## src/rtl/branch_cmp_if.sv

```systemverilog
// Bus between the ID-stage operand/opcode source and the branch comparator.
// It carries the forwarded operands, the branch opcode and the stall enable
// into the comparator. It carries the combinational taken flag and the
// registered flags back out.
interface branch_cmp_if #(
    parameter int WIDTH = 32
);
    logic             en;
    logic [WIDTH-1:0] RF_RD1;
    logic [WIDTH-1:0] RF_RD2;
    logic [2:0]       branchop;
    logic             cmp_out;
    logic             cmp_out_q;
    logic             eq_q;
    logic             lts_q;
    logic             ltu_q;

    // ID-stage side: drives operands and opcode, consumes the decision.
    modport master (
        output en,
        output RF_RD1,
        output RF_RD2,
        output branchop,
        input  cmp_out,
        input  cmp_out_q,
        input  eq_q,
        input  lts_q,
        input  ltu_q
    );

    // Comparator side.
    modport slave (
        input  en,
        input  RF_RD1,
        input  RF_RD2,
        input  branchop,
        output cmp_out,
        output cmp_out_q,
        output eq_q,
        output lts_q,
        output ltu_q
    );
endinterface

```

## src/rtl/branch_cmp.sv

```systemverilog
// Branch-condition comparator for the ID stage.
// cmp_out is a pure combinational function of the operands and the opcode,
// and it feeds next-PC selection in the same cycle. The registered copy and
// the raw relational flags are for the ID/EX register. These registers clear
// on a synchronous reset and hold while the pipeline stalls (en=0).
module branch_cmp #(
    parameter int WIDTH = 32
) (
    input  logic        clk,
    input  logic        reset,
    branch_cmp_if.slave bus
);

    localparam logic [2:0] OP_BEQ  = 3'd0;
    localparam logic [2:0] OP_BNE  = 3'd1;
    localparam logic [2:0] OP_BLEZ = 3'd2;
    localparam logic [2:0] OP_BGTZ = 3'd3;
    localparam logic [2:0] OP_BLTZ = 3'd4;
    localparam logic [2:0] OP_BGEZ = 3'd5;

    logic w_eq;
    logic w_lts;
    logic w_ltu;
    logic w_neg;
    logic w_zero;
    logic w_taken;

    logic r_cmp_out_q;
    logic r_eq_q;
    logic r_lts_q;
    logic r_ltu_q;

    // The zero and sign tests look only at RF_RD1.
    assign w_eq   = (bus.RF_RD1 == bus.RF_RD2);
    assign w_lts  = ($signed(bus.RF_RD1) < $signed(bus.RF_RD2));
    assign w_ltu  = (bus.RF_RD1 < bus.RF_RD2);
    assign w_neg  = bus.RF_RD1[WIDTH-1];
    assign w_zero = (bus.RF_RD1 == '0);

    // Decode the branch condition. Opcodes 6 and 7 are reserved and never taken.
    always_comb begin
        w_taken = 1'b0;
        case (bus.branchop)
            OP_BEQ:  w_taken = w_eq;
            OP_BNE:  w_taken = !w_eq;
            OP_BLEZ: w_taken = w_neg || w_zero;
            OP_BGTZ: w_taken = !w_neg && !w_zero;
            OP_BLTZ: w_taken = w_neg;
            OP_BGEZ: w_taken = !w_neg;
            default: w_taken = 1'b0;
        endcase
    end

    // ID/EX copies: reset wins over enable, and a stall holds the registers.
    always_ff @(posedge clk) begin
        if (reset) begin
            r_cmp_out_q <= 1'b0;
            r_eq_q      <= 1'b0;
            r_lts_q     <= 1'b0;
            r_ltu_q     <= 1'b0;
        end else if (bus.en) begin
            r_cmp_out_q <= w_taken;
            r_eq_q      <= w_eq;
            r_lts_q     <= w_lts;
            r_ltu_q     <= w_ltu;
        end
    end

    assign bus.cmp_out   = w_taken;
    assign bus.cmp_out_q = r_cmp_out_q;
    assign bus.eq_q      = r_eq_q;
    assign bus.lts_q     = r_lts_q;
    assign bus.ltu_q     = r_ltu_q;

endmodule

```

## src/flat_wrapper.sv

```systemverilog
// flat-port wrapper written by rule: the top's interface ports become plain ports
module branch_cmp_flat 
#(
    parameter int WIDTH = 32
)
  (clk, reset, bus_en, bus_RF_RD1, bus_RF_RD2, bus_branchop, bus_cmp_out, bus_cmp_out_q, bus_eq_q, bus_lts_q, bus_ltu_q);
  branch_cmp_if #(.WIDTH(WIDTH)) bus_i ();
  input  logic clk;
  input  logic reset;
  input wire logic [$bits(bus_i.en)-1:0] bus_en;
  input wire logic [$bits(bus_i.RF_RD1)-1:0] bus_RF_RD1;
  input wire logic [$bits(bus_i.RF_RD2)-1:0] bus_RF_RD2;
  input wire logic [$bits(bus_i.branchop)-1:0] bus_branchop;
  output wire logic [$bits(bus_i.cmp_out)-1:0] bus_cmp_out;
  output wire logic [$bits(bus_i.cmp_out_q)-1:0] bus_cmp_out_q;
  output wire logic [$bits(bus_i.eq_q)-1:0] bus_eq_q;
  output wire logic [$bits(bus_i.lts_q)-1:0] bus_lts_q;
  output wire logic [$bits(bus_i.ltu_q)-1:0] bus_ltu_q;
  assign bus_i.en = bus_en;
  assign bus_i.RF_RD1 = bus_RF_RD1;
  assign bus_i.RF_RD2 = bus_RF_RD2;
  assign bus_i.branchop = bus_branchop;
  assign bus_cmp_out = bus_i.cmp_out;
  assign bus_cmp_out_q = bus_i.cmp_out_q;
  assign bus_eq_q = bus_i.eq_q;
  assign bus_lts_q = bus_i.lts_q;
  assign bus_ltu_q = bus_i.ltu_q;
  branch_cmp #(.WIDTH(WIDTH)) u_core (.clk(clk), .reset(reset), .bus(bus_i));
endmodule
```

## config.mk

```make
export PLATFORM = asap7
export DESIGN_NAME = branch_cmp_flat
export DESIGN_NICKNAME = d
export VERILOG_FILES = /design/src/rtl/branch_cmp_if.sv /design/src/rtl/branch_cmp.sv /design/src/flat_wrapper.sv
export SDC_FILE = /design/constraint.sdc
export NUM_CORES = 1
export LEC_CHECK = 0
export BUFFER_PORTS_ARGS = -buffer_cell BUFx3_ASAP7_75t_R
export CELL_PAD_IN_SITES_DETAIL_PLACEMENT = 1
export CELL_PAD_IN_SITES_GLOBAL_PLACEMENT = 2
export CORE_MARGIN = 1.2
export CORE_UTILIZATION = 30
export CORNER = TC
export CTS_BUF_LIST = BUFx16f_ASAP7_75t_R
export DETAILED_ROUTE_END_ITERATION = 16
export HOLD_SLACK_MARGIN = 12.0
export PLACE_DENSITY = 0.8
export SLEW_MARGIN = 20
export SYNTH_ARGS = -nofsm -noshare
export SYNTH_HDL_FRONTEND = slang
export SYNTH_SLANG_ARGS = --single-unit
```

## constraint.sdc

```tcl
# times in ps, capacitances in fF
create_clock -name clk -period 330 [get_ports clk]
set_input_delay 49.5 -clock clk [delete_from_list [all_inputs] [get_ports clk]]
set_output_delay 49.5 -clock clk [all_outputs]
set_load 2 [all_outputs]
```

### Word-level counts from Yosys, hierarchy flattened

Cells that the tools add are included.

| storage, ports and cells | value |
|---|---|
| register bits | 4 |
| bits in latches | 0 |
| bits in writable memories | 0 |
| bits in read-only memories | 0 |
| input bits | 70 |
| output and inout port bits | 5 |
| logic and storage cells | 20 |
| memories | 0 |

| cells by class | value |
|---|---|
| add/sub/neg operators | 0 |
| multiply operators | 0 |
| div/mod/pow operators | 0 |
| $lt $le $gt $ge | 2 |
| equal/unequal tests | 6 |
| shifts and indexed selects | 0 |
| multiplexer cells | 1 |
| bitwise operators | 0 |
| reductions and logical operators | 7 |

Operators by type and width:

| kind | number |
|---|---|
| < comparator 32 bit | 2 |
| equality test 32 bit | 1 |
| zero test 32 bit | 1 |
| equality test 3 x 2 -> 1 bit, second input constant | 2 |
| equality test 3 bit, second input constant | 2 |
| case mux 1 bit (6 select lines) | 1 |
| equality test 3 x 1 -> 1 bit, second input constant | 1 |
| zero test 1 bit | 3 |
| zero test 3 bit | 1 |
| logical AND 1 bit | 1 |
| logical OR 1 bit | 1 |

### Longest topological paths before layout

Gate-level depths: netlist (run 1).

| depth | value |
|---|---|
| word-level depth | 4 |
| gate-level depth with buffers | 7 |
| mapped depth without buffers | 7 |

### Least setup slack after synthesis (run 1)

OpenSTA, ideal clock, no wires.

| path | value |
|---|---|
| path type | input-to-output |
| from | input bus_RF_RD1[29] |
| to | output bus_cmp_out |
| arrival time | 266.2 ps |
| required time | 280.5 ps |
| slack | 14.3 ps |
| stages on the path | 7 |
| buffers on the path | 0 |
| cells stage by stage | XOR2x2 > OR4x2 > NOR3x2 > AND4x2 > XOR2x1 > AND3x4 > OR2x2 |

| between the ends | value |
|---|---|
| longest elaborated chain between the ends | 4 |
| elaborated cells on any way between the ends | 7 |

RTL lines:

| element | RTL line | source |
|---|---|---|
| from (decl) | flat_wrapper.sv:11 | `input wire logic [$bits(bus_i.RF_RD1)-1:0] bus_RF_RD1;` |
| zero test 32 bit | branch_cmp.sv:38 | `assign w_zero = (bus.RF_RD1 == '0);` |
| zero test 1 bit | branch_cmp.sv:47 | `OP_BGTZ: w_taken = !w_neg && !w_zero;` |
| logical AND 1 bit | branch_cmp.sv:47 |  |
| case mux 1 bit (6 select lines) * | branch_cmp.sv:43 | `case (bus.branchop)` |
| to (decl) | flat_wrapper.sv:14 | `output wire logic [$bits(bus_i.cmp_out)-1:0] bus_cmp_out;` |

Mark *: on every way between the ends. The rest lies on a longest branch, timed or not.

### Worst setup path after layout (run 1)

| path | value |
|---|---|
| from | input bus_RF_RD2[20] |
| to | output bus_cmp_out |

| between the ends | value |
|---|---|
| longest elaborated chain between the ends | 3 |

RTL lines:

| element | RTL line | source |
|---|---|---|
| from (decl) | flat_wrapper.sv:12 | `input wire logic [$bits(bus_i.RF_RD2)-1:0] bus_RF_RD2;` |
| equality test 32 bit * | branch_cmp.sv:34 | `assign w_eq = (bus.RF_RD1 == bus.RF_RD2);` |
| zero test 1 bit | branch_cmp.sv:45 | `OP_BNE: w_taken = !w_eq;` |
| case mux 1 bit (6 select lines) * | branch_cmp.sv:43 |  |

Marked as above.

==> results.py, run 1 <==
metrics = {
    "outcome": {
        "status": "finished with violations",
        "violations": "negative setup slack",
    },
    "floorplan": {
        "core_um2": 80.8,
        "initial_utilization_pct": 31.1,
        "die_h_um": 11.6,
        "die_area_um2": 134,
        "io_pins": 75,
        "die_w_um": 11.6,
        "rows": 33,
    },
    "final_layout": {
        "final_cell_mix": "BUFx3, INVx1, XNOR2x2",
        "post-route-util_pct": 48.8,
        "nets": 421,
        "n_fill_cell": 604,
        "drive_gt1_share_pct": 65.3,
        "antenna_cells": 0,
        "synthToLayoutAreaGrowth_pct": 56.7,
        "instances_no_fill": 415,
        "final_common_cell": "BUFx3",
    },
    "worst_setup_path": {
        "endpoint_kind": "primary output",
        "crit_family": "simple AND/OR/NAND/NOR gates",
        "critPathKind": "in -> out",
        "r2r_cells": 4,
        "max_stage_delay_ps": 43,
        "required_ps": 281,
        "cp_max_fo": 3,
        "worstSetupStartpointType": "input port",
        "critPathSlowestCell": "AND5x2",
        "crit_buf_inv": 2,
        "crit_chain": "BUFx3 > XNOR2x2 > AND3x1 > AND5x2 > AND4x2 > XOR2x1 > AND3x4 > OR2x2 > BUFx6f",
        "cp.arrival_ps": 298,
        "cp_num_cells": 9,
    },
    "sta": {
        "finClkSkew_ps": 0,
        "tns_ps": -17.7,
        "whs_ps": 46.5,
        "finalSetupViolations": 1,
        "drv_slew": 0,
        "worst_pin_slew_ps": 41.9,
        "slew_headroom_pct": 86.9,
        "period_share_pct": 105,
        "period_needed_ps": 348,
        "hold_violations": 0,
        "fin_ws_ps": -17.7,
        "grt_setup_unrepaired": "yes",
        "fmax_mhz": 2880,
    },
    "grt": {
        "grt_max_degree": 6,
        "grt_pass1_wl_um": 1070,
        "grt_use_total_pct": 5.90,
        "grt_overflow_total": 0,
        "grt_pass1_vias": 2509,
    },
    "route": {
        "vias_per_cell": 5.76,
        "via_count": 2390,
        "wl_per_cell_um": 1.60,
        "finalWirelength_um": 662,
        "drc": 0,
        "first_pass_iters": 2,
        "drt_first_iter_violations": 43,
        "antenna_left": 0,
    },
    "synth": {
        "synth_flop_cell": "DFFHQNx1",
        "synth_area_um2": 25.2,
        "synth.top_cell.area_share_pct": 15.9,
        "synth_nets": 295,
        "synthCells": 225,
        "synth_area_leaders": "XNOR2x2, MAJx2, INVx1, AND2x2, XOR2x2",
        "syn_area_per_cell_um2": 0.112,
        "synth.yosys.seq_area_share_pct": 4.64,
        "ys_warn_count": 1,
        "ys_types": 37,
        "synth_seq_cells": 4,
        "async_reset_ff_share_pct": 0,
        "yosysTopAreaCell": "XNOR2x2",
    },
    "clock_network": {
        "cts.sinks": 4,
        "clkLatencyLatePin_ps": 33,
        "root_buffer": "BUFx16f",
        "numCtsBuffers": 3,
        "cts_hold_buf": 0,
        "htree_num_levels": 1,
        "tritoncts": "built",
        "path_clk_slew_ps": 6,
        "cts_buffer_depth": 2,
    },
    "pwr": {
        "power_density_mw_per_mm2": 5280,
        "leakagePower_uw": 0.0343,
        "peakVddDrop_mv": 3.39,
    },
    "worst_hold_path": {
        "whs_path_depth": 3,
        "hp-class": "in -> reg",
    },
    "placement": {
        "gp_congestion": 0.529,
        "dp.cells": 411,
        "place_ws_ps": -22.1,
        "io_buffer_count": 74,
        "dpl.hpwl_um": 622,
    },
    "job": {
        "maxCapViolations": 0,
    },
}
[power breakdown]
group	internal, µW	switching (µW)
sequential	16.1	0.586
combinational	72.7	45.4
clock	62.5	11.0
[metal layers]
layer	wire length (µm)	global-route usage, %	vias to the layer above
M2	258	11.9	1219
M7	0	0	-
M6	0	0	0
M1	-	-	1033
M3	313	12.7	100
M5	40	1.95	0
M4	50	1.98	38
[Yosys cell counts, drive strengths merged, types with 3 or more instances]
master and instances:
INV 46, OAI22 3, MAJ 21, OR5 4, AND4 5, XOR2 9, NAND2 12, OR4 8
AND5 4, OA21 7, OAI21 4, AND2 20, OR2 7, OA211 4, DFFHQN 4, AND3 5
AO221 4, XNOR2 27, AO21 6, AO22 6
[path summary, 6_finish.rpt]
path | startpoint | end | slack, ps
worst max-delay path | bus_RF_RD2[20] | bus_cmp_out | -18
worst min-delay path | bus_en | u_core.bus.ltu_q | 47
worst max register to register | u_core.bus.lts_q | u_core.bus.lts_q | 152
worst min register to register | u_core.bus.ltu_q | u_core.bus.ltu_q | 67
[flip-flops by register name, indices dropped and copies added, names as in the netlist]
name,count
u_core.bus.cmp_out_q,1
u_core.bus.ltu_q,1
u_core.bus.lts_q,1
u_core.bus.eq_q,1
[timing repair]
item	CTS	global route
setup buffers	0	1
endpoints found under the setup margin	1	1
pin swaps	19	14
cloned	0	0
resized for setup	16	7
hold endpoints to repair	0	0
[worst reg2reg max path, stage delays in order (launching register included)]
cell	delay (ps)
DFFHQNx1	51
AO21x1	30
AO221x1	32
AO221x1	34
OAI22x1	15
[layout make-up]
cell class	count	area, µm²	share of cell area, %
Inverter	46	2.01	5.11
Timing Repair Buffer	121	11.4	28.9
Sequential cell	4	1.17	2.96
Clock buffer	3	0.962	2.44
Multi-Input combinational cell	175	22.0	55.8
Tap cell	66	1.92	4.88
[through the flow]
step / cell area, µm² / power, µW
after floorplan: 25.2 / 80.9
after global placement: 37.6 / 132
after detailed placement: 37.6 / 132
after CTS: 39.1 / 209
after global routing: 39.4 / 215
final: 39.4 / 208
[logic make-up after synthesis]
kind of cell,after synthesis,share of synthesized area (%)
simple gates,72,29.4
buf+inv,46,8.00
flops,4,4.64
xor+xnor,36,23.1
compound gates,46,23.8
fa+ha+maj,21,11.0
Power figures use the tool's default switching activity.
==> run 2, diff against run 1 <==
- CORE_UTILIZATION: 30 -> 27
- PLACE_DENSITY: 0.8 -> 0.76
- clock period: 330 -> 300 ps (I/O delays scaled with it)
==> results.py, run 2 (synthesis results as in run 1) <==
metrics = {
    "clock_network": {
        "cts.sinks": 4,
        "path_clk_slew_ps": 6,
        "cts_hold_buf": 0,
        "cts_buffer_depth": 2,
        "clkLatencyLatePin_ps": 33,
        "numCtsBuffers": 3,
        "htree_num_levels": 1,
        "root_buffer": "BUFx16f",
        "tritoncts": "built",
    },
    "final_layout": {
        "drive_gt1_share_pct": 65.8,
        "multi_input_area_um2": 22.0,
        "ff_latch_area_um2": 1.17,
        "nets": 426,
        "instances_no_fill": 424,
        "synthToLayoutAreaGrowth_pct": 61.7,
        "n_fill_cell": 649,
        "final_common_cell": "BUFx3",
        "final_cell_mix": "BUFx3, INVx1, XNOR2x2",
        "antenna_cells": 0,
    },
    "floorplan": {
        "die_area_um2": 145,
        "rows": 35,
        "die_w_um": 12.1,
        "core_um2": 90.3,
        "initial_utilization_pct": 27.8,
        "die_h_um": 12.1,
        "io_pins": 75,
    },
    "pwr": {
        "combPwrFrac_pct": 57.5,
        "leakagePower_uw": 0.0362,
        "power_frac_clock_pct": 34.6,
        "p_int_uw": 170,
        "p_sw_share_pct": 27.0,
        "power_density_mw_per_mm2": 5750,
        "p_seq_share_pct": 7.8,
        "peakVddDrop_mv": 4.08,
        "power_switching_uw": 63.1,
    },
    "placement": {
        "io_buffer_count": 74,
        "place_ws_ps": -42.6,
        "dpl.hpwl_um": 639,
        "dp.cells": 417,
        "gp_congestion": 0.520,
    },
    "worst_setup_path": {
        "critPathKind": "in -> out",
        "cp.arrival_ps": 293,
        "endpoint_kind": "primary output",
        "cp_max_fo": 2,
        "worstSetupStartpointType": "input port",
        "required_ps": 255,
    },
    "sta": {
        "drv_slew": 0,
        "fmax_mhz": 2960,
        "period_share_pct": 113,
        "finalSetupViolations": 1,
        "finClkSkew_ps": 0,
        "period_needed_ps": 338,
        "slew_headroom_pct": 86.8,
        "worst_pin_slew_ps": 42.2,
        "hold_violations": 0,
        "grt_setup_unrepaired": "yes",
        "fin_ws_ps": -37.7,
    },
    "route": {
        "drt_first_iter_violations": 45,
        "antenna_left": 0,
        "vias_per_cell": 5.75,
        "drc": 0,
        "first_pass_iters": 2,
        "wl_per_cell_um": 1.62,
        "via_count": 2438,
        "finalWirelength_um": 685,
    },
    "outcome": {
        "violations": "negative setup slack",
        "status": "finished with violations",
    },
    "grt": {
        "grt_max_degree": 6,
        "grt_pass1_wl_um": 1150,
        "grt_use_total_pct": 5.73,
        "grt_pass1_vias": 2606,
        "grt_overflow_total": 0,
    },
    "job": {
        "maxCapViolations": 0,
    },
    "worst_hold_path": {
        "hp-class": "in -> reg",
    },
}
[run 2: timing repair]
item | 4_1_cts | 5_1_grt
pin swaps | 18 | 14
endpoints found under the setup margin | 1 | 1
resized for setup | 13 | 22
cloned | 0 | 0
setup buffers | 2 | 2
[run 2: final cells by class]
type                            count  share of cell area [%]
Timing Repair Buffer              126                    30.8
Clock buffer                        3                    2.37
Tap cell                           70                    5.02
Inverter                           46                    4.95
Multi-Input combinational cell    175                    54.0
Sequential cell                     4                    2.87
[run 2: worst paths after layout]
check	slack, ps	from	end	depth (start not counted)
min reg2reg	65	u_core.bus.ltu_q	u_core.bus.ltu_q	2
min	40	reset	u_core.bus.ltu_q	3
max reg2reg	123	u_core.bus.lts_q	u_core.bus.lts_q	4
max	-38	bus_RF_RD1[6]	bus_cmp_out	9
[run 2: worst max-delay path, cell delays in order]
cell	delay [ps]
BUFx6f	13
XNOR2x2	30
AND4x1	34
AND5x1	40
AND4x2	42
XOR2x1	24
AND3x4	27
OR2x2	20
BUFx6f	16
[run 2: through the flow]
step	power (µW)	util [%]	hold slack [ps]	setup TNS, ps	instance area, µm²
5_1_grt	242	45.0	42.9	-46.5	40.7
4_1_cts	231	43.7	40.1	-39.1	39.5
3_5_place_dp	146	41.9	64.5	-63.8	37.9
6_report	234	45.0	40.0	-37.7	40.7
2_1_floorplan	89.0	-	54.7	-2.99	25.2
3_3_place_gp	145	41.9	64.4	-64.4	37.9
[run 2: routing by layer]
| layer | vias to the layer above | track usage, % | routed length [µm] |
|---|---|---|---|
| M6 | 0 | 0 | 0 |
| M4 | 37 | 1.84 | 44 |
| M2 | 1256 | 12.3 | 276 |
| M7 | - | 0 | 0 |
| M1 | 1040 | - | - |
| M5 | 0 | 1.76 | 33 |
| M3 | 105 | 11.8 | 331 |
[run 2: power groups by stage]
stage	Clock [µW]	Combinational (µW)	Sequential, µW
6_report	80.9	134	18.3
5_1_grt	82.7	141	18.4
4_1_cts	81.6	131	18.3
3_5_place_dp	0	128	18.6
3_3_place_gp	0	127	18.5
2_1_floorplan	0	70.6	18.5
==> run 3, diff against run 2 <==
--- a/constraint.sdc
+++ b/constraint.sdc
@@ -4,2 +4,2 @@
 set_output_delay 45 -clock clk [all_outputs]
-set_load 2 [all_outputs]
+set_load 0.5 [all_outputs]
==> results.py, run 3 (synthesis results as in run 1) <==
metrics = {
    "pwr": {
        "power_frac_clock_pct": 34.9,
        "p_sw_share_pct": 26.8,
        "power_switching_uw": 61.8,
        "peakVddDrop_mv": 3.72,
        "p_seq_share_pct": 7.9,
        "power_uw": 231,
        "leakagePower_uw": 0.0359,
        "combPwrFrac_pct": 57.1,
        "p_int_uw": 169,
        "power_density_mw_per_mm2": 5700,
    },
    "worst_hold_path": {
        "hp-class": "in -> reg",
        "whs_path_depth": 3,
        "hp-start": "bus_en",
        "whs_endpoint": "u_core.bus.ltu_q",
    },
    "sta": {
        "finalSetupViolations": 1,
        "whs_ps": 39.6,
        "fin_ws_ps": -36.0,
        "period_share_pct": 112,
        "slew_headroom_pct": 88.2,
        "hold_violations": 0,
        "finClkSkew_ps": 0,
        "worst_pin_slew_ps": 37.9,
        "drv_slew": 0,
        "grt_setup_unrepaired": "yes",
        "period_needed_ps": 336,
        "fmax_mhz": 2980,
    },
    "placement": {
        "io_buffer_count": 74,
        "gp_congestion": 0.518,
        "place_ws_ps": -40.9,
        "dpl.hpwl_um": 635,
    },
    "worst_setup_path": {
        "worstSetupStartpointType": "input port",
        "crit_family": "simple AND/OR/NAND/NOR gates",
        "crit_buf_inv": 2,
        "critPathKind": "in -> out",
        "rrSetupSlack_ps": 123,
        "max_stage_delay_ps": 41,
        "r2r_cells": 4,
        "critPathSlowestCell": "AND5x1",
        "required_ps": 255,
        "endpoint_kind": "primary output",
        "timing.rr.end": "u_core.bus.lts_q",
        "cp.arrival_ps": 291,
        "r2r_start": "u_core.bus.lts_q",
        "crit_chain": "BUFx6f > XNOR2x2 > AND4x1 > AND5x1 > AND4x2 > XOR2x1 > AND3x4 > OR2x2 > BUFx3",
        "cp_max_fo": 2,
    },
    "route": {
        "wl_per_cell_um": 1.56,
        "first_pass_iters": 2,
        "drt_first_iter_violations": 31,
        "m3_length_um": 310,
        "wl_m4_um": 47,
        "m2_length_um": 274,
        "antenna_left": 0,
        "via_count": 2442,
        "drc": 0,
        "finalWirelength_um": 666,
        "vias_per_cell": 5.72,
    },
    "floorplan": {
        "die_h_um": 12.1,
        "die_w_um": 12.1,
        "initial_utilization_pct": 27.8,
        "die_area_um2": 145,
        "rows": 35,
        "core_um2": 90.3,
        "io_pins": 75,
    },
    "grt": {
        "grt_use_total_pct": 5.67,
        "grt_pass1_vias": 2617,
        "grt_pass1_wl_um": 1130,
        "grt_overflow_total": 0,
        "grt_max_degree": 5,
    },
    "final_layout": {
        "final_common_cell": "BUFx3",
        "post-route-util_pct": 44.9,
        "antenna_cells": 0,
        "synthToLayoutAreaGrowth_pct": 61.2,
        "final_cell_mix": "BUFx3, INVx1, XNOR2x2",
        "nets": 429,
        "drive_gt1_share_pct": 66.4,
    },
    "job": {
        "maxCapViolations": 0,
    },
    "clock_network": {
        "root_buffer": "BUFx16f",
        "cts.sinks": 4,
        "cts_buffer_depth": 2,
        "clkLatencyLatePin_ps": 34,
        "cts_hold_buf": 0,
        "path_clk_slew_ps": 6,
        "htree_num_levels": 1,
        "numCtsBuffers": 3,
        "tritoncts": "built",
    },
    "outcome": {
        "status": "finished with violations",
        "violations": "negative setup slack",
    },
}
[run 3: cell types whose count changed in the layout (fill, tap and decap cells not counted)]
cell,change
BUFx3,+5
BUFx4f,+1
AND3x4,+1
BUFx12f,-3
AND3x1,-1
[run 3: final cells by class]
| cell class | count | area (µm²) |
|---|---|---|
| Fill cell | 627 | 49.8 |
| Sequential cell | 4 | 1.17 |
| Inverter | 46 | 2.01 |
| Tap cell | 70 | 2.04 |
| Timing Repair Buffer | 129 | 12.3 |
| Clock buffer | 3 | 0.962 |
| Multi-Input combinational cell | 175 | 22.1 |
[run 3: per-layer routing]
layer / track usage, % / vias to the layer above / share of wire [%]
M1: - / 1047 / -
M2: 12.1 / 1258 / 41
M3: 11.6 / 100 / 47
M4: 2.03 / 37 / 7.1
M5: 1.70 / 0 / 5.0
M6: 0 / 0 / 0
M7: 0 / - / 0
[run 3: what timing repair did]
| item | 4_1_cts | 5_1_grt |
|---|---|---|
| setup buffers | 5 | 0 |
| hold endpoints to repair | 0 | 0 |
| pin swaps | 24 | 0 |
| gates resized for setup | 29 | 0 |
| setup endpoints to repair | 1 | 1 |
[run 3: how the worst max path moves through the flow]
stage / slack (ps) / cells after the start / from / to
CTS: -35 / 9 / bus_RF_RD1[11] / bus_cmp_out
global placement: -42 / 9 / bus_RF_RD1[1] / bus_cmp_out
global route: -43 / 9 / bus_RF_RD1[11] / bus_cmp_out
finish: -36 / 9 / bus_RF_RD2[6] / bus_cmp_out
floorplan: 0.6 / 7 / bus_RF_RD2[28] / bus_cmp_out
detailed placement: -41 / 9 / bus_RF_RD1[1] / bus_cmp_out
[run 3: power by group through the flow]
stage	registers, µW	logic (µW)	clock network [µW]
floorplan	18.5	69.5	0
global placement	18.5	127	0
detailed placement	18.5	128	0
CTS	18.3	133	81.0
global route	18.5	138	82.2
finish	18.3	132	80.8
[run 3: through the flow]
step | cell area, µm² | TNS, ps | std cells
after floorplan | 25.2 | 0 | 225
after global placement | 38.0 | -65.1 | 419
after detailed placement | 38.0 | -62.2 | 419
after CTS | 40.5 | -34.9 | 427
after global routing | 40.5 | -42.8 | 427
final | 40.5 | -36.0 | 427
[run 3: worst min-delay path: stages]
cell and delay (ps):
BUFx3 15, OR3x1 16, OAI21x1 8
